**config.mk**
```make
export PLATFORM = ihp-sg13g2
export DESIGN_NAME = irq_ctrl
export DESIGN_NICKNAME = d
export VERILOG_FILES = /design/src/rtl/irq_ctrl_pkg.sv /design/src/rtl/irq_sync.sv /design/src/rtl/irq_ctrl.sv
export SDC_FILE = /design/constraint.sdc
export NUM_CORES = 1
export LEC_CHECK = 0
export BUFFER_PORTS_ARGS = -buffer_cell sg13g2_buf_1
export CAP_MARGIN = 0
export CORE_MARGIN = 35
export CORE_UTILIZATION = 35
export DETAILED_ROUTE_END_ITERATION = 6
export PLACE_DENSITY = 0.64
export SYNTH_ARGS = -nofsm -noshare
export SYNTH_HDL_FRONTEND = slang
export SYNTH_HIERARCHICAL = 1
export SYNTH_SLANG_ARGS = --single-unit
export TNS_END_PERCENT = 1
```
**constraint.sdc**
```tcl
create_clock -name clk -period 1.1 [get_ports clk]
set_input_delay 0.22 -clock clk [delete_from_list [all_inputs] [get_ports clk]]
set_output_delay 0.22 -clock clk [all_outputs]
set_load 0.005 [all_outputs]
```
**src/rtl/irq_ctrl_pkg.sv**
```systemverilog
// ============================================================================
// Module : irq_ctrl_pkg
// Brief  : Shared register offsets and constants for the interrupt controller.
// Rev    : 1.0  initial release
// ============================================================================
`default_nettype none

package irq_ctrl_pkg;

  localparam int NSRC_DEFAULT = 6;

  localparam logic [1:0] IRQ_MODE  = 2'd0;
  localparam logic [1:0] IRQ_MASK  = 2'd1;
  localparam logic [1:0] IRQ_PEND  = 2'd2;
  localparam logic [1:0] IRQ_CLAIM = 2'd3;

  localparam int CLAIM_VALID_BIT = 31;

endpackage

`default_nettype wire

```
**src/rtl/irq_sync.sv**
```systemverilog
// ============================================================================
// Module : irq_sync
// Brief  : Multi-flop synchroniser for one IRQ line plus rise detector.
// Rev    : 1.0  initial release
// ============================================================================
`default_nettype none

module irq_sync #(
  parameter int SYNC_STAGES = 2
) (
  input  logic clk,
  input  logic reset,
  input  logic i_irq,
  output logic o_level,
  output logic o_rise
);

  logic [SYNC_STAGES-1:0] r_chain;
  logic                   r_prev;

  always_ff @(posedge clk or posedge reset) begin
    if (reset) begin
      r_chain <= '0;
      r_prev  <= 1'b0;
    end else begin
      r_chain[0] <= i_irq;
      for (int i = 1; i < SYNC_STAGES; i++) begin
        r_chain[i] <= r_chain[i-1];
      end
      r_prev <= r_chain[SYNC_STAGES-1];
    end
  end

  assign o_level = r_chain[SYNC_STAGES-1];
  assign o_rise  = r_chain[SYNC_STAGES-1] & ~r_prev;

endmodule

`default_nettype wire

```
**src/rtl/irq_ctrl.sv**
```systemverilog
// ============================================================================
// Module : irq_ctrl
// Brief  : Programmable level/edge interrupt controller driving CP0 HWInt.
// Rev    : 1.0  initial release
// ============================================================================
`default_nettype none

module irq_ctrl
  import irq_ctrl_pkg::*;
#(
  parameter int NSRC        = NSRC_DEFAULT,
  parameter int SYNC_STAGES = 2
) (
  input  logic            clk,
  input  logic            reset,
  input  logic [NSRC-1:0] IRQIn,
  input  logic [1:0]      Addr,
  input  logic            WE,
  input  logic            RE,
  input  logic [31:0]     WData,
  output logic [31:0]     RData,
  output logic [NSRC-1:0] HWInt
);

  localparam int IDW = (NSRC > 1) ? $clog2(NSRC) : 1;

  logic [NSRC-1:0] r_mode;
  logic [NSRC-1:0] r_mask;
  logic [NSRC-1:0] r_pend;
  logic [NSRC-1:0] r_hwint;

  logic [NSRC-1:0] w_level;
  logic [NSRC-1:0] w_rise;
  logic [NSRC-1:0] w_active;
  logic [NSRC-1:0] w_w1c;
  logic [NSRC-1:0] w_claim_clr;
  logic [NSRC-1:0] w_clr;
  logic [NSRC-1:0] w_pend_nxt;
  logic [IDW-1:0]  w_id;
  logic            w_valid;
  logic            w_claim_fire;
  logic [31:0]     w_claim;
  logic            w_unused;

  for (genvar g = 0; g < NSRC; g++) begin : g_sync
    irq_sync #(
      .SYNC_STAGES(SYNC_STAGES)
    ) u_sync (
      .clk    (clk),
      .reset  (reset),
      .i_irq  (IRQIn[g]),
      .o_level(w_level[g]),
      .o_rise (w_rise[g])
    );
  end

  assign w_active = r_pend & r_mask;

  // Ascending scan: the last hit is the highest-numbered, highest-priority source.
  always_comb begin
    w_id    = '0;
    w_valid = 1'b0;
    for (int i = 0; i < NSRC; i++) begin
      if (w_active[i]) begin
        w_id    = IDW'(i);
        w_valid = 1'b1;
      end
    end
  end

  always_comb begin
    w_claim                  = '0;
    w_claim[CLAIM_VALID_BIT] = w_valid;
    w_claim[IDW-1:0]         = w_id;
  end

  assign w_claim_fire = RE && (Addr == IRQ_CLAIM) && w_valid;
  assign w_claim_clr  = w_claim_fire ? (NSRC'(1) << w_id) : '0;
  assign w_w1c        = (WE && (Addr == IRQ_PEND)) ? WData[NSRC-1:0] : '0;
  assign w_clr        = w_w1c | w_claim_clr;

  // A new rise outranks a same-cycle clear so no event is dropped.
  assign w_pend_nxt = (r_mode & (w_rise | (r_pend & ~w_clr))) | (~r_mode & w_level);

  always_ff @(posedge clk or posedge reset) begin
    if (reset) begin
      r_mode  <= '0;
      r_mask  <= '0;
      r_pend  <= '0;
      r_hwint <= '0;
    end else begin
      if (WE && (Addr == IRQ_MODE)) r_mode <= WData[NSRC-1:0];
      if (WE && (Addr == IRQ_MASK)) r_mask <= WData[NSRC-1:0];
      r_pend  <= w_pend_nxt;
      r_hwint <= r_pend & r_mask;
    end
  end

  assign HWInt = r_hwint;

  always_comb begin
    RData = '0;
    case (Addr)
      IRQ_MODE:  RData = 32'(r_mode);
      IRQ_MASK:  RData = 32'(r_mask);
      IRQ_PEND:  RData = 32'(r_pend);
      IRQ_CLAIM: RData = w_claim;
      default:   RData = '0;
    endcase
  end

  assign w_unused = ^WData[31:NSRC];

endmodule

`default_nettype wire

```
**ihp-sg13g2_excerpts/config.mk**
```make
# Some lines of ihp-sg13g2/config.mk
# The design's config.mk overrides what is set with ?=.
export DONT_USE_CELLS += \
sg13g2_lgcp_1 \
sg13g2_sighold \
sg13g2_slgcp_1 \
sg13g2_dfrbp_2
export IO_PLACER_V ?= Metal2
export IO_PLACER_H ?= Metal3
export CORE_MARGIN ?= 17.5
export PLACE_DENSITY ?= 0.65
export MIN_ROUTING_LAYER    ?= Metal2
export MAX_ROUTING_LAYER    ?= Metal5
```
**ihp-sg13g2_excerpts/tech.lef**
```lef
# Some lines of ihp-sg13g2/lef/sg13g2_tech.lef
LAYER Metal1
  TYPE ROUTING ;
  DIRECTION HORIZONTAL ;
  PITCH 0.42 ;
  WIDTH 0.16 ;
END Metal1
LAYER Metal2
  TYPE ROUTING ;
  DIRECTION VERTICAL ;
  PITCH 0.48 ;
  WIDTH 0.20 ;
END Metal2
LAYER Metal3
  TYPE ROUTING ;
  DIRECTION HORIZONTAL ;
  PITCH 0.42 ;
  WIDTH 0.20 ;
END Metal3
LAYER Metal4
  TYPE ROUTING ;
  DIRECTION VERTICAL ;
  PITCH 0.48 ;
  WIDTH 0.20 ;
END Metal4
LAYER Metal5
  TYPE ROUTING ;
  DIRECTION HORIZONTAL ;
  PITCH 0.42 ;
  WIDTH 0.20 ;
END Metal5
# Some lines of ihp-sg13g2/lef/sg13g2_stdcell.lef
SITE CoreSite
  CLASS CORE ;
  SIZE 0.48 BY 3.78 ;
END CoreSite
```
**ihp-sg13g2_excerpts/setRC.tcl**
```tcl
# Some lines of ihp-sg13g2/setRC.tcl
# kohm/um and pF/um, for estimates until the routed wires are extracted.
set_layer_rc -layer Metal2 -resistance 2.53519E-03 -capacitance 1.69121E-04
set_layer_rc -layer Metal3 -resistance 1.54329E-03 -capacitance 1.82832E-04
set_layer_rc -layer Metal4 -resistance 6.31424E-04 -capacitance 1.66454E-04
set_layer_rc -layer Metal5 -resistance 6.84051E-04 -capacitance 8.57431E-05
set_wire_rc -signal -resistance 2.07259E-03 -capacitance 1.73072E-04
set_wire_rc -clock -resistance 2.48603E-03 -capacitance 1.44812E-04
```
**ihp-sg13g2_excerpts/cells.lib**
```liberty
/* Parts of the Liberty data used for synthesis and timing (excerpt, values as in the source). It
   holds, for a selection of cell families, the type with the most total area after synthesis of run
   1. It also covers part of the worst setup path after layout of run 1. Delay tables are given for
   some arcs of that path. Of an arc's conditions, only those that set its delay on the path are
   kept. The other tables are samples, cut to their first index points. Other cells, attributes and
   tables are omitted. */
/* ihp-sg13g2/lib/sg13g2_stdcell_typ_1p20V_25C.lib */
library (sg13g2_stdcell_typ_1p20V_25C) {
  delay_model : table_lookup;
  capacitive_load_unit (1,pf);
  leakage_power_unit : "1pW";
  time_unit : "1ns";
  voltage_unit : "1V";
  input_threshold_pct_fall : 50;
  input_threshold_pct_rise : 50;
  nom_temperature : 25;
  nom_voltage : 1.2;
  output_threshold_pct_fall : 50;
  output_threshold_pct_rise : 50;
  slew_lower_threshold_pct_fall : 20;
  slew_lower_threshold_pct_rise : 20;
  slew_upper_threshold_pct_fall : 80;
  slew_upper_threshold_pct_rise : 80;
  operating_conditions (sg13g2_stdcell_typ_1p20V_25C) {
    process : 1;
    temperature : 25;
    voltage : 1.2;
  }
  lu_table_template (TIMING_DELAY_7x7ds1) {
    variable_1 : input_net_transition;
    variable_2 : total_output_net_capacitance;
  }
  power_lut_template (passive_POWER_7x1ds1) {
    variable_1 : input_transition_time;
  }
  cell (sg13g2_a22oi_1) {
    area : 10.8486;
    pin (Y) {
      direction : "output";
      function : "!((A1*A2)+(B1*B2))";
      timing () {
        related_pin : "A2";
        timing_sense : negative_unate;
        timing_type : combinational;
        when : "(A1 * B1)";
        cell_rise (TIMING_DELAY_7x7ds1) {
          index_1 ("0.0186, 0.0966, 0.174, 0.3294, 0.6408, 1.263, 2.5074");
          index_2 ("0.001, 0.0234, 0.039, 0.0648, 0.108, 0.18, 0.3");
          values ( \
            "0.0613914, 0.19217, 0.281642, 0.430346, 0.678371, 1.09188, 1.78201", \
            "0.0914372, 0.225951, 0.315976, 0.46448, 0.713476, 1.12657, 1.81727", \
            "0.110246, 0.254308, 0.345001, 0.493732, 0.742196, 1.15669, 1.84546", \
            "0.135567, 0.304329, 0.400462, 0.552075, 0.801306, 1.21529, 1.90483", \
            "0.166234, 0.383976, 0.495571, 0.660718, 0.918833, 1.33579, 2.02576", \
            "0.19977, 0.497113, 0.636707, 0.833165, 1.12242, 1.56313, 2.26241", \
            "0.24372, 0.647254, 0.836079, 1.09066, 1.4424, 1.95054, 2.70573" \
          );
        }
      }
    }
    pin (A1) {
      direction : "input";
      capacitance : 0.00310361;
    }
    pin (A2) {
      direction : "input";
      capacitance : 0.00309569;
    }
    pin (B1) {
      direction : "input";
      capacitance : 0.00303787;
    }
    pin (B2) {
      direction : "input";
      capacitance : 0.00301539;
    }
  }
  cell (sg13g2_buf_1) {
    area : 7.2576;
    cell_leakage_power : 110.317;
    pin (X) {
      direction : "output";
      function : "A";
    }
    pin (A) {
      direction : "input";
      capacitance : 0.00226339;
    }
  }
  cell (sg13g2_buf_2) {
    area : 9.072;
    pin (X) {
      direction : "output";
      function : "A";
      timing () {
        related_pin : "A";
        timing_sense : positive_unate;
        timing_type : combinational;
        cell_fall (TIMING_DELAY_7x7ds1) {
          index_1 ("0.0186, 0.0966, 0.174, 0.3294, 0.6408, 1.263, 2.5074");
          index_2 ("0.001, 0.0468, 0.078, 0.1296, 0.216, 0.36, 0.6");
          values ( \
            "0.0610477, 0.122568, 0.157706, 0.215185, 0.311077, 0.470558, 0.736255", \
            "0.0973287, 0.160149, 0.195372, 0.252816, 0.348678, 0.508213, 0.773823", \
            "0.121182, 0.185907, 0.221283, 0.278717, 0.374545, 0.533945, 0.799671", \
            "0.154834, 0.224317, 0.259635, 0.317004, 0.4127, 0.572011, 0.837483", \
            "0.200369, 0.278554, 0.314848, 0.371552, 0.466412, 0.625818, 0.890958", \
            "0.25536, 0.348347, 0.386094, 0.442896, 0.537948, 0.696205, 0.961124", \
            "0.323575, 0.436744, 0.478766, 0.539276, 0.635419, 0.794093, 1.05872" \
          );
        }
      }
    }
    pin (A) {
      direction : "input";
      capacitance : 0.00261926;
    }
  }
  cell (sg13g2_dfrbpq_1) {
    area : 48.9888;
    cell_leakage_power : 510.516;
    pin (Q) {
      direction : "output";
      function : "IQ";
    }
    pin (CLK) {
      direction : "input";
      capacitance : 0.00276968;
      internal_power () {
        rise_power (passive_POWER_7x1ds1) {
          index_1 ("0.0186, 0.0966, 0.174");
          values ( \
            "0.0110468, 0.0106605, 0.0106869" \
          );
        }
      }
    }
    pin (D) {
      direction : "input";
      capacitance : 0.00141962;
    }
    pin (RESET_B) {
      direction : "input";
      capacitance : 0.00508666;
    }
    ff (IQ,IQN) {
      clear : "RESET_B'";
      clocked_on : "CLK";
      next_state : "D";
    }
  }
  cell (sg13g2_mux2_1) {
    area : 18.144;
    cell_leakage_power : 246.339;
    pin (X) {
      direction : "output";
      function : "(!S*A0)+(S*A1)";
    }
    pin (A0) {
      direction : "input";
      capacitance : 0.00278055;
    }
    pin (A1) {
      direction : "input";
      capacitance : 0.00288461;
    }
    pin (S) {
      direction : "input";
      capacitance : 0.00505031;
    }
  }
  cell (sg13g2_nand2_1) {
    area : 7.2576;
    cell_leakage_power : 81.2456;
    pin (Y) {
      direction : "output";
      function : "!(A*B)";
    }
    pin (A) {
      direction : "input";
      capacitance : 0.00288593;
    }
    pin (B) {
      direction : "input";
      capacitance : 0.00297812;
    }
  }
  cell (sg13g2_nand4_1) {
    area : 10.8864;
    pin (Y) {
      direction : "output";
      function : "!(A*B*C*D)";
      timing () {
        related_pin : "A";
        timing_sense : negative_unate;
        timing_type : combinational;
        cell_fall (TIMING_DELAY_7x7ds1) {
          index_1 ("0.0186, 0.0966, 0.174, 0.3294, 0.6408, 1.263, 2.5074");
          index_2 ("0.001, 0.0234, 0.039, 0.0648, 0.108, 0.18, 0.3");
          values ( \
            "0.0571422, 0.23621, 0.358715, 0.560983, 0.899797, 1.46363, 2.40448", \
            "0.0832838, 0.269501, 0.392465, 0.595222, 0.934148, 1.49842, 2.43911", \
            "0.101703, 0.302745, 0.426483, 0.629321, 0.968394, 1.53301, 2.47339", \
            "0.128065, 0.362824, 0.492718, 0.69756, 1.03638, 1.60097, 2.54196", \
            "0.166688, 0.458366, 0.607765, 0.829731, 1.17673, 1.74079, 2.68016", \
            "0.222943, 0.598115, 0.783269, 1.04512, 1.43144, 2.02012, 2.9652", \
            "0.306275, 0.798252, 1.03454, 1.36326, 1.83016, 2.50546, 3.51282" \
          );
        }
      }
    }
    pin (A) {
      direction : "input";
      capacitance : 0.00287103;
    }
    pin (B) {
      direction : "input";
      capacitance : 0.00301034;
    }
    pin (C) {
      direction : "input";
      capacitance : 0.00302907;
    }
    pin (D) {
      direction : "input";
      capacitance : 0.00299934;
    }
  }
}
```
Use of the excerpt's cells after synthesis of run 1
- instances and area (cell type ; count ; area of all instances (um^2)):
    dfrbpq_1 ; 42 ; 2057.5
    mux2_1 ; 14 ; 254.0
    buf_1 ; 26 ; 188.7
    nand2_1 ; 12 ; 87.1
    nand4_1 ; 3 ; 32.7
    a22oi_1 ; 2 ; 21.7
    other types (23) ; 75 ; 811.0
    total ; 174 ; 3452.7

Slew, load and delay along the final worst setup path of run 1
Loads are pin plus wire capacitance. Wire resistance can move a delay away from a plain table lookup.
- kind: reg-to-output
- launch clock arrival: 0.2290 ns
- arcs (cell type ; timing arc ; transitions ; input wire delay (ns) ; slew at the input (ns) ; fanout ; load capacitance (pF) ; arc delay (ns) ; output arrival (ns)):
    dfrbpq_2 ; CLK->Q ; rise->fall ; 0.0000 ; 0.0434 ; 2 ; 0.0085 ; 0.1890 ; 0.4180
    a22oi_1 ; A2->Y ; fall->rise ; 0.0000 ; 0.0272 ; 3 ; 0.0143 ; 0.1425 ; 0.5606
    buf_1 ; A->X ; rise->rise ; 0.0002 ; 0.1529 ; 1 ; 0.0042 ; 0.1075 ; 0.6683
    nand4_1 ; A->Y ; rise->fall ; 0.0000 ; 0.0318 ; 2 ; 0.0084 ; 0.1212 ; 0.7896
    nor2b_1 ; B_N->Y ; fall->fall ; 0.0001 ; 0.1325 ; 1 ; 0.0034 ; 0.1078 ; 0.8974
    buf_2 ; A->X ; fall->fall ; 0.0000 ; 0.0277 ; 1 ; 0.0110 ; 0.0787 ; 0.9762
- data arrival time: 0.9764 ns
- data required time: 0.8800 ns
- path slack: -0.0964 ns

==> impl_metrics.ini, run 1 <==
[run_status]
run_status = finished with violations
violations = setup timing

[power]
vdd_drop_max_mv = 3.99
p_leak_nw = 345
powerDensity_nw_per_um2 = 884

[setup_path]
cp.arrival_ps = 980
end_kind = primary output
r2r_cells = 10
crit_type = flop to primary output
critPathRequiredTime_ps = 880
r2r_start = r_mask[3]$_DFFE_PP0P_
start_kind = flop
r2r_end = r_pend[0]$_DFF_PP0_
reg2reg_slack_ps = -80
crit_fanout = 3

[worst_hold_path]
min_from = IRQIn[1]
hold-path-cell-count = 1
holdCritPathClass = input pin to flop
holdPathEnd = g_sync[1].u_sync/r_chain[0]$_DFF_PP0_

[layout]
syn_to_final_growth_pct = 19.2
layout-drive-gt1-share_pct = 19.2
final_nets = 290
fin_cells = 250
n_antenna_cell = 0

[die]
die_y_um = 169
rows = 25
die_w_um = 169
nWellTaps = 0
initial_utilization_pct = 37.0
die_area_um2 = 28700
num_io_pins = 82
core_um2 = 9340

[synth]
synth_top_area_cell = dfrbpq_1
synthDistinctLibCells = 29
synth_most_common_cell = dfrbpq_1
ys_ff_latch = 42
yosysWarnings = 9
netlist_top_cells_area = dfrbpq_1 60%, mux2_1 7.4%, buf_1 5.5%, nand2_1 2.5%, mux4_1 2.2%
synth_top_cell_area_share_pct = 59.6
synth_commonest_cells = 42 x dfrbpq_1, 26 x buf_1, 14 x mux2_1
ys.flop_type = dfrbpq_1
syn_area_um2 = 3450
syn-mean-instance-area_um2 = 19.8
ys_seq_area_share_pct = 59.6
synth_cells = 174

[placement]
hpwl_um = 5380
port-buffer-count = 30
gp_congestion = 0.521
dp.cells = 214

[sta]
fin_crit_sh_pct = 109
setup_viol = 6
drv_fanout = 0
skew_ps = 6.75
worst-slew-pin-transition_ps = 218
slew_viol_final = 0
rsz0062_at_grt = yes
layout_min_cycle_time_ps = 1200
hold_violations = 0
slew_headroom_pct = 91.3
timing.fmax_mhz = 836
tns_ps = -421
layout_setup_ws_ps = -96.4

[detailed_routing]
wl_um = 6880
via_count = 1289
first_pass_iters = 4
vias_per_cell = 5.16
wl_metal4_um = 93
wire_per_inst_um = 27.5
wl_metal2_um = 3520
drc = 0
dr_wl_metal3_um = 3270
ant_nets = 0
drt-initial-drc-count = 50

[clock_tree]
ctsHoldBuffers = 0
path_clk_slew_ps = 40
cts_root_buffer = buf_4
cts.sinks = 42
cts_tree = done
h-tree-depth = 3
cts_buffer_depth = 2
cts_buffers = 9
clk_latency_ps = 230

[grt]
first_global_vias = 1392
grtUsageTotal_pct = 3.36
overflow = 0
grt_pass1_wl_um = 10100
grt_max_degree = 9
grt_antenna_before_repair = 0

[job]
maxCapViolations = 0
-- power breakdown --
group	switching (W)	internal, W
logic	0.000256	0.000315
clock network	0.000343	0.000316
registers	0.0000930	0.00232
total	0.000691	0.00295
-- layer usage --
| layer | global-route usage (%) | share of wire [%] |
|---|---|---|
| Metal5 | 0 | 0 |
| Metal4 | 0 | 1.4 |
| Metal3 | 5.97 | 47 |
| Metal2 | 7.63 | 51 |
-- area by class of cell --
cell class                 count  area [µm²]
inverter                      13        72.6
timing repair buffer          65         555
clock buffer                   9         131
clock inverter                 6        32.7
fill                         572        5230
sequential                    42        2080
multi-input combinational     90        1070
tie                           25         181
-- critical path, cell delays in order, from the launching register on --
cell and delay (ps):
dfrbpq_2 190, a22oi_1 140, buf_1 110, nand4_1 120, nor2b_1 110, buf_2 80
-- worst max path at each step --
stage / endpoint / cells after the start / from
after global routing: RData[1] / 5 / r_mask[4]$_DFFE_PP0P_
after CTS: RData[31] / 4 / r_mask[3]$_DFFE_PP0P_
after detailed placement: RData[3] / 5 / Addr[1]
after floorplan: RData[0] / 4 / Addr[1]
final: RData[31] / 5 / r_mask[5]$_DFFE_PP0P_
after global placement: RData[2] / 4 / Addr[0]
-- placed cells by master (no fill, tap or decap), types with 2 or more instances in the layout --
cell,count
buf_2,10
nand2b_1,7
o21ai_1,7
nand3_1,2
a21o_1,2
tielo,25
dfrbpq_1,30
a221oi_1,4
a21oi_1,7
mux4_1,2
nand4_1,3
nor2b_2,6
and2_1,5
buf_8,4
and3_1,2
inv_1,18
buf_4,9
buf_1,51
nor2b_1,6
nor2_1,3
dfrbpq_2,12
nand2_2,3
nand2_1,10
a22oi_1,2
mux2_1,14
-- what timing repair did --
item | CTS | global route
endpoints found under the setup margin | 4 | 8
resized for setup | 15 | 5
setup buffers | 19 | 2
pin swaps | 8 | 1
-- state kept, by name, indices dropped and copies added (netlist names) --
name                   cells
g_sync.u_sync/r_chain     12
HWInt                      6
g_sync.u_sync/r_prev       6
r_mask                     6
r_mode                     6
r_pend                     6
-- stage by stage --
step | power (W) | util [%] | hold slack (ps) | area (µm²) | setup WS (ps)
2_1_floorplan | 0.00271 | - | 184 | 3630 | 217
3_3_place_gp | 0.00285 | 40.2 | 184 | 3750 | 26.7
3_5_place_dp | 0.00287 | 40.2 | 184 | 3750 | 35.4
4_1_cts | 0.00364 | 43.8 | 55.2 | 4090 | -101
5_1_grt | 0.00381 | 44.1 | 30.8 | 4120 | -188
6_report | 0.00364 | 44.1 | 66.9 | 4120 | -96.4
-- cell families (layout without fill, tap and decap cells) --
family	Yosys count	count (layout)	share of synthesized area, %
DFF	42	42	59.6
buffers and inverters	41	93	9.56
other	1	25	0.210
AOI/OAI and AO/OA	22	22	6.72
and+or+nand+nor	52	52	14.3
muxes	16	16	9.56
(Power assumes the default switching activity.)
==> run 2: changes to the inputs <==
- ABC_AREA: unset -> 1
- CORE_ASPECT_RATIO: unset -> 0.8
- PLACE_DENSITY: 0.64 -> 0.63
==> impl_metrics.ini, run 2 <==
[placement]
dp.cells = 261
port-buffer-count = 30
gp_congestion = 0.485
place_ws_ps = 37.8
hpwl_um = 5900

[layout]
mostFrequentLayoutCells = 41 x buf_1, 40 x nand2_1, 36 x dfrbpq_1
final_nets = 325
layout_commonest_cell = buf_1
final_util_pct = 43.7
syn_to_final_growth_pct = 15.6
fillCellCount = 579
n_antenna_cell = 0
largest_reg_flops = 12
layout-drive-gt1-share_pct = 20.0
top_register = g_sync.u_sync/r_chain
fin_cells = 285

[sta]
layout_setup_ws_ps = -90.7
timing.fmax_mhz = 840
setup_viol = 3
worst-slew-pin-transition_ps = 190
slew_headroom_pct = 92.4
drv_fanout = 0
rsz0062_at_grt = yes
fin_crit_sh_pct = 108
skew_ps = 7.20
slew_viol_final = 0
hold_violations = 0
layout_min_cycle_time_ps = 1190

[detailed_routing]
drt-initial-drc-count = 25
wire_per_inst_um = 25.7
drc = 0
vias_per_cell = 4.85
wl_um = 7320
top_layer = Metal4
ant_nets = 0
dr_wl_metal3_um = 3470
via_count = 1382
wl_metal4_um = 42
wl_metal2_um = 3810
first_pass_iters = 4

[power]
vdd_drop_max_mv = 5.93
power.total_w = 0.00339
seqPwrFrac_pct = 68.4
power.internal_w = 0.00272
switching_power_w = 0.000664
powerDensity_nw_per_um2 = 832
p_clk_share_pct = 19.4
power_frac_comb_pct = 12.2
p_leak_nw = 343
swShare_pct = 19.6

[setup_path]
reg2reg_slack_ps = -10
start_kind = flop
crit_chain = nand2_2, nand2_1, nor2_2, a21oi_2, buf_2
r2r_start = r_mask[2]$_DFFE_PP0P_
crit_type = flop to primary output
critPathTopFamily = simple AND/OR/NAND/NOR gates
critPathLaunch = r_pend[3]$_DFF_PP0_
path_buf_inv = 1
end_kind = primary output
r2r_cells = 11
critPathRequiredTime_ps = 880
path_depth = 5
crit_fanout = 7
cp.arrival_ps = 970
timing.critical_path.slowest_stage_cell = dfrbpq_1
slowest_delay_ps = 210

[synth]
synth_commonest_cells = 42 x dfrbpq_1, 42 x nand2_1, 31 x inv_1
synthDistinctLibCells = 19
syn_area_um2 = 3520
synth_cells = 224
synth_top_area_cell = dfrbpq_1
syn-mean-instance-area_um2 = 15.7
synth_top_cell_area_share_pct = 58.5
ys_seq_area_share_pct = 58.5
ys_ff_latch = 42
yosysWarnings = 9
netlist_top_cells_area = dfrbpq_1 58%, nand2_1 8.7%, buf_1 5.2%, inv_1 4.8%, o21ai_1 3.6%
ys.flop_type = dfrbpq_1

[worst_hold_path]
holdCritPathClass = input pin to flop
hold-path-cell-count = 1
min_from = IRQIn[1]

[clock_tree]
cts_buffer_depth = 2
cts.sinks = 42
clk_latency_ps = 230
cts_buffers = 9
cts_tree = done
cts_root_buffer = buf_4
h-tree-depth = 3
path_clk_slew_ps = 40

[run_status]
violations = setup timing
run_status = finished with violations

[die]
die_area_um2 = 29100
die_w_um = 182
die_y_um = 160
core_um2 = 9300
rows = 22
initial_utilization_pct = 37.8
nWellTaps = 0
num_io_pins = 82

[grt]
grt_pass1_wl_um = 10500
first_global_vias = 1451
grtUsageTotal_pct = 3.37
overflow = 0
grt_antenna_before_repair = 0
grt_max_degree = 9

[job]
maxCapViolations = 0
[run 2: cell types whose count changed after synthesis, sizes merged, moves of 7 or more]
cell and change:
o21ai +7, nor2 +16, nand2 +35, nand3 +9, mux2 -14, inv +24, nand2b -7
[run 2: power by group through the flow]
stage / sequential, W / combinational (W) / clock (W)
after floorplan: 0.00231 / 0.000258 / 0
after global placement: 0.00233 / 0.000361 / 0
after detailed placement: 0.00233 / 0.000369 / 0
after CTS: 0.00231 / 0.000398 / 0.000680
after global routing: 0.00232 / 0.000470 / 0.000736
final: 0.00231 / 0.000414 / 0.000658
[run 2: path summary, 6_finish.rpt]
path,to
max in group asynchronous,r_mode[4]$_DFFE_PP0P_
max reg2reg,r_pend[2]$_DFF_PP0_
max,RData[31]
min,g_sync[1].u_sync/r_chain[0]$_DFF_PP0_
min in group asynchronous,r_mask[0]$_DFFE_PP0P_
min reg2reg,g_sync[4].u_sync/r_chain[1]$_DFF_PP0_
[run 2: metal layers]
layer / vias to the layer above / GRT usage, %
Metal5: - / 0
Metal3: 16 / 5.94
Metal1: 795 / -
Metal4: 0 / 0
Metal2: 571 / 7.71
[run 2: final cells by class]
| class | instances | area (µm²) | area share [%] |
|---|---|---|---|
| clock buffers | 9 | 131 | 3.21 |
| inverters | 37 | 216 | 5.31 |
| repair buffers | 49 | 385 | 9.46 |
| tie cells | 25 | 181 | 4.46 |
| flip-flops and latches | 42 | 2070 | 50.8 |
| clock inverters | 6 | 32.7 | 0.803 |
| multi-input cells | 117 | 1050 | 25.9 |
[run 2: cell families after synthesis]
| family | after synthesis | synth area share (%) |
|---|---|---|
| AOI/OAI and AO/OA | 28 | 8.35 |
| buffers and inverters | 64 | 11.9 |
| DFF | 42 | 58.5 |
| other | 1 | 0.206 |
| and+or+nand+nor | 89 | 21.1 |
[run 2: what timing repair did]
action | CTS | global route
resized for setup | 9 | 7
pin swaps | 3 | 4
endpoints found under the setup margin | 2 | 6
hold buffers | 0 | 0
cloned | 0 | 0
setup buffers | 9 | 0
[run 2: through the flow]
step	instance area [µm²]	hold slack, ps	setup TNS (ps)
final	4070	67.8	-157
after detailed placement	3800	184	0
after floorplan	3690	184	0
after global routing	4070	46.3	-458
after global placement	3800	184	0
after CTS	4050	58.8	-110
==> run 3: changes to the inputs <==
--- a/config.mk
+++ b/config.mk
@@ -14,4 +14,5 @@
 export DETAILED_ROUTE_END_ITERATION = 6
 export PLACE_DENSITY = 0.63
+export SKIP_CTS_REPAIR_TIMING = 1
 export SYNTH_ARGS = -nofsm -noshare
 export SYNTH_HDL_FRONTEND = slang
==> constraint.sdc (replaced) <==
create_clock -name clk -period 1.1 [get_ports clk]
set_input_delay 0.055 -clock clk [delete_from_list [all_inputs] [get_ports clk]]
set_output_delay 0.055 -clock clk [all_outputs]
set_load 0.005 [all_outputs]
==> impl_metrics.ini, run 3 (synthesized netlist as in run 2, its figures left out) <==
[job]
maxCapViolations = 0

[die]
nWellTaps = 0
initial_utilization_pct = 37.8
die_w_um = 182
die_y_um = 160
num_io_pins = 82
die_area_um2 = 29100
rows = 22
core_um2 = 9300

[sta]
worst-slew-pin-transition_ps = 273
setup_viol = 0
slew_headroom_pct = 89.1
slew_viol_final = 0
drv_fanout = 0
fin_crit_sh_pct = 92.4
timing.fmax_mhz = 984
hold_violations = 0
layout_min_cycle_time_ps = 1020
skew_ps = 3.75

[layout]
largest_reg_flops = 12
final_util_pct = 44.3
final_nets = 325
layout_commonest_cell = nand2_1
layout-drive-gt1-share_pct = 15.8
top_register = g_sync.u_sync/r_chain
fin_cells = 285
n_antenna_cell = 0
multiInputGateArea_um2 = 1040
mostFrequentLayoutCells = 42 x nand2_1, 40 x dfrbpq_1, 38 x buf_1
fillCellCount = 579
seqCellArea_um2 = 2060
syn_to_final_growth_pct = 17.1

[grt]
overflow = 0
grt-busiest-layer = Metal2
grt_max_degree = 9
grt_util_metal2_pct = 7.50
metal4_usage_pct = 0
use_metal3_pct = 5.99
grt_antenna_before_repair = 0
grtUsageTotal_pct = 3.34
first_global_vias = 1441
grt_pass1_wl_um = 10400

[power]
p_leak_nw = 340
powerDensity_nw_per_um2 = 817
vdd_drop_max_mv = 9.47

[clock_tree]
h-tree-depth = 3
cts_buffers = 9
path_clk_slew_ps = 50
cts_root_buffer = buf_4
cts_tree = done
cts_buffer_depth = 2
clk_latency_ps = 230
cts.sinks = 42

[setup_path]
critPathRequiredTime_ps = 1040
cpMostUsedCell = o21ai_1
endpoint = RData[0]
crit_chain = nand2_2, inv_2, o21ai_1, o21ai_1, nand3_1, buf_2
crit_type = flop to primary output
timing.critical_path.slowest_stage_cell = dfrbpq_2
start_kind = flop
cp.arrival_ps = 960
end_kind = primary output
crit_fanout = 3
critPathTopFamily = compound AO/OA/AOI/OAI gates
slowest_delay_ps = 200
r2r_cells = 7
path_buf_inv = 2
path_depth = 6
reg2reg_slack_ps = 150
r2r_end = r_pend[2]$_DFF_PP0_
r2r_start = r_pend[4]$_DFF_PP0_
critPathLaunch = r_mask[2]$_DFFE_PP0P_

[placement]
port-buffer-count = 30
gp_congestion = 0.484
hpwl_um = 5890
dp.cells = 262

[worst_hold_path]
holdCritPathClass = input pin to flop

[detailed_routing]
drc = 0
drt-initial-drc-count = 43
wire_per_inst_um = 25.1
first_pass_iters = 4
via_count = 1410
wl_um = 7150
ant_nets = 0
vias_per_cell = 4.95

[run_status]
run_status = completed
run 3: changes by cell type in the layout (fill, tap and decap cells not counted), moves of 2 or more:
cell	before	now
buf_8	1	3
buf_2	7	2
dfrbpq_1	36	40
nand2_2	8	6
nand2_1	40	42
dfrbpq_2	6	2
dlygate4sd3_1	0	6
buf_1	41	38
run 3: routing by layer:
| metal | share of wire (%) | wire length, µm |
|---|---|---|
| Metal5 | 0 | 0 |
| Metal4 | 0.21 | 15 |
| Metal3 | 47 | 3350 |
| Metal2 | 53 | 3790 |
run 3: worst register-to-register path: stages, from the launching register on:
cell and delay [ps]:
dfrbpq_1 210, nand2_2 90, nand2_2 80, nor2_2 60
a21oi_2 140, nand3_1 140, nand2_1 70, a21oi_2 50
run 3: final cells by class:
class / count / share of cell area (%)
Timing Repair Buffer: 49 / 11.2
Tie cell: 25 / 4.41
Clock buffer: 9 / 3.17
Inverter: 37 / 5.20
Sequential cell: 42 / 50.0
Clock inverter: 6 / 0.793
Multi-Input combinational cell: 117 / 25.2
run 3: worst min path at each step:
| stage | depth (start not counted) | endpoint | startpoint |
|---|---|---|---|
| after floorplan | 0 | g_sync[0].u_sync/r_chain[0]$_DFF_PP0_ | IRQIn[0] |
| after global placement | 1 | g_sync[0].u_sync/r_chain[0]$_DFF_PP0_ | IRQIn[0] |
| after detailed placement | 1 | g_sync[2].u_sync/r_chain[0]$_DFF_PP0_ | IRQIn[2] |
| after CTS | 1 | g_sync[2].u_sync/r_chain[0]$_DFF_PP0_ | IRQIn[2] |
| after global routing | 3 | r_mask[3]$_DFFE_PP0P_ | WData[3] |
| final | 3 | r_mask[3]$_DFFE_PP0P_ | WData[3] |
run 3: power breakdown:
group          switching (W)  internal [W]
Clock               0.000343      0.000317
Sequential         0.0000726       0.00224
Combinational       0.000235      0.000163
run 3: per-stage QoR:
stage / instance area, µm² / TNS (ps) / hold WS (ps) / worst slack, ps / total power, W
2_1_floorplan: 3690 / 0 / 87.2 / 323 / 0.00257
3_3_place_gp: 3840 / 0 / 140 / 170 / 0.00270
3_5_place_dp: 3840 / 0 / 139 / 157 / 0.00271
4_1_cts: 4000 / 0 / -108 / 53.4 / 0.00337
5_1_grt: 4120 / -22.2 / 17.6 / -22.2 / 0.00352
6_report: 4120 / 0 / 22.3 / 84.0 / 0.00337
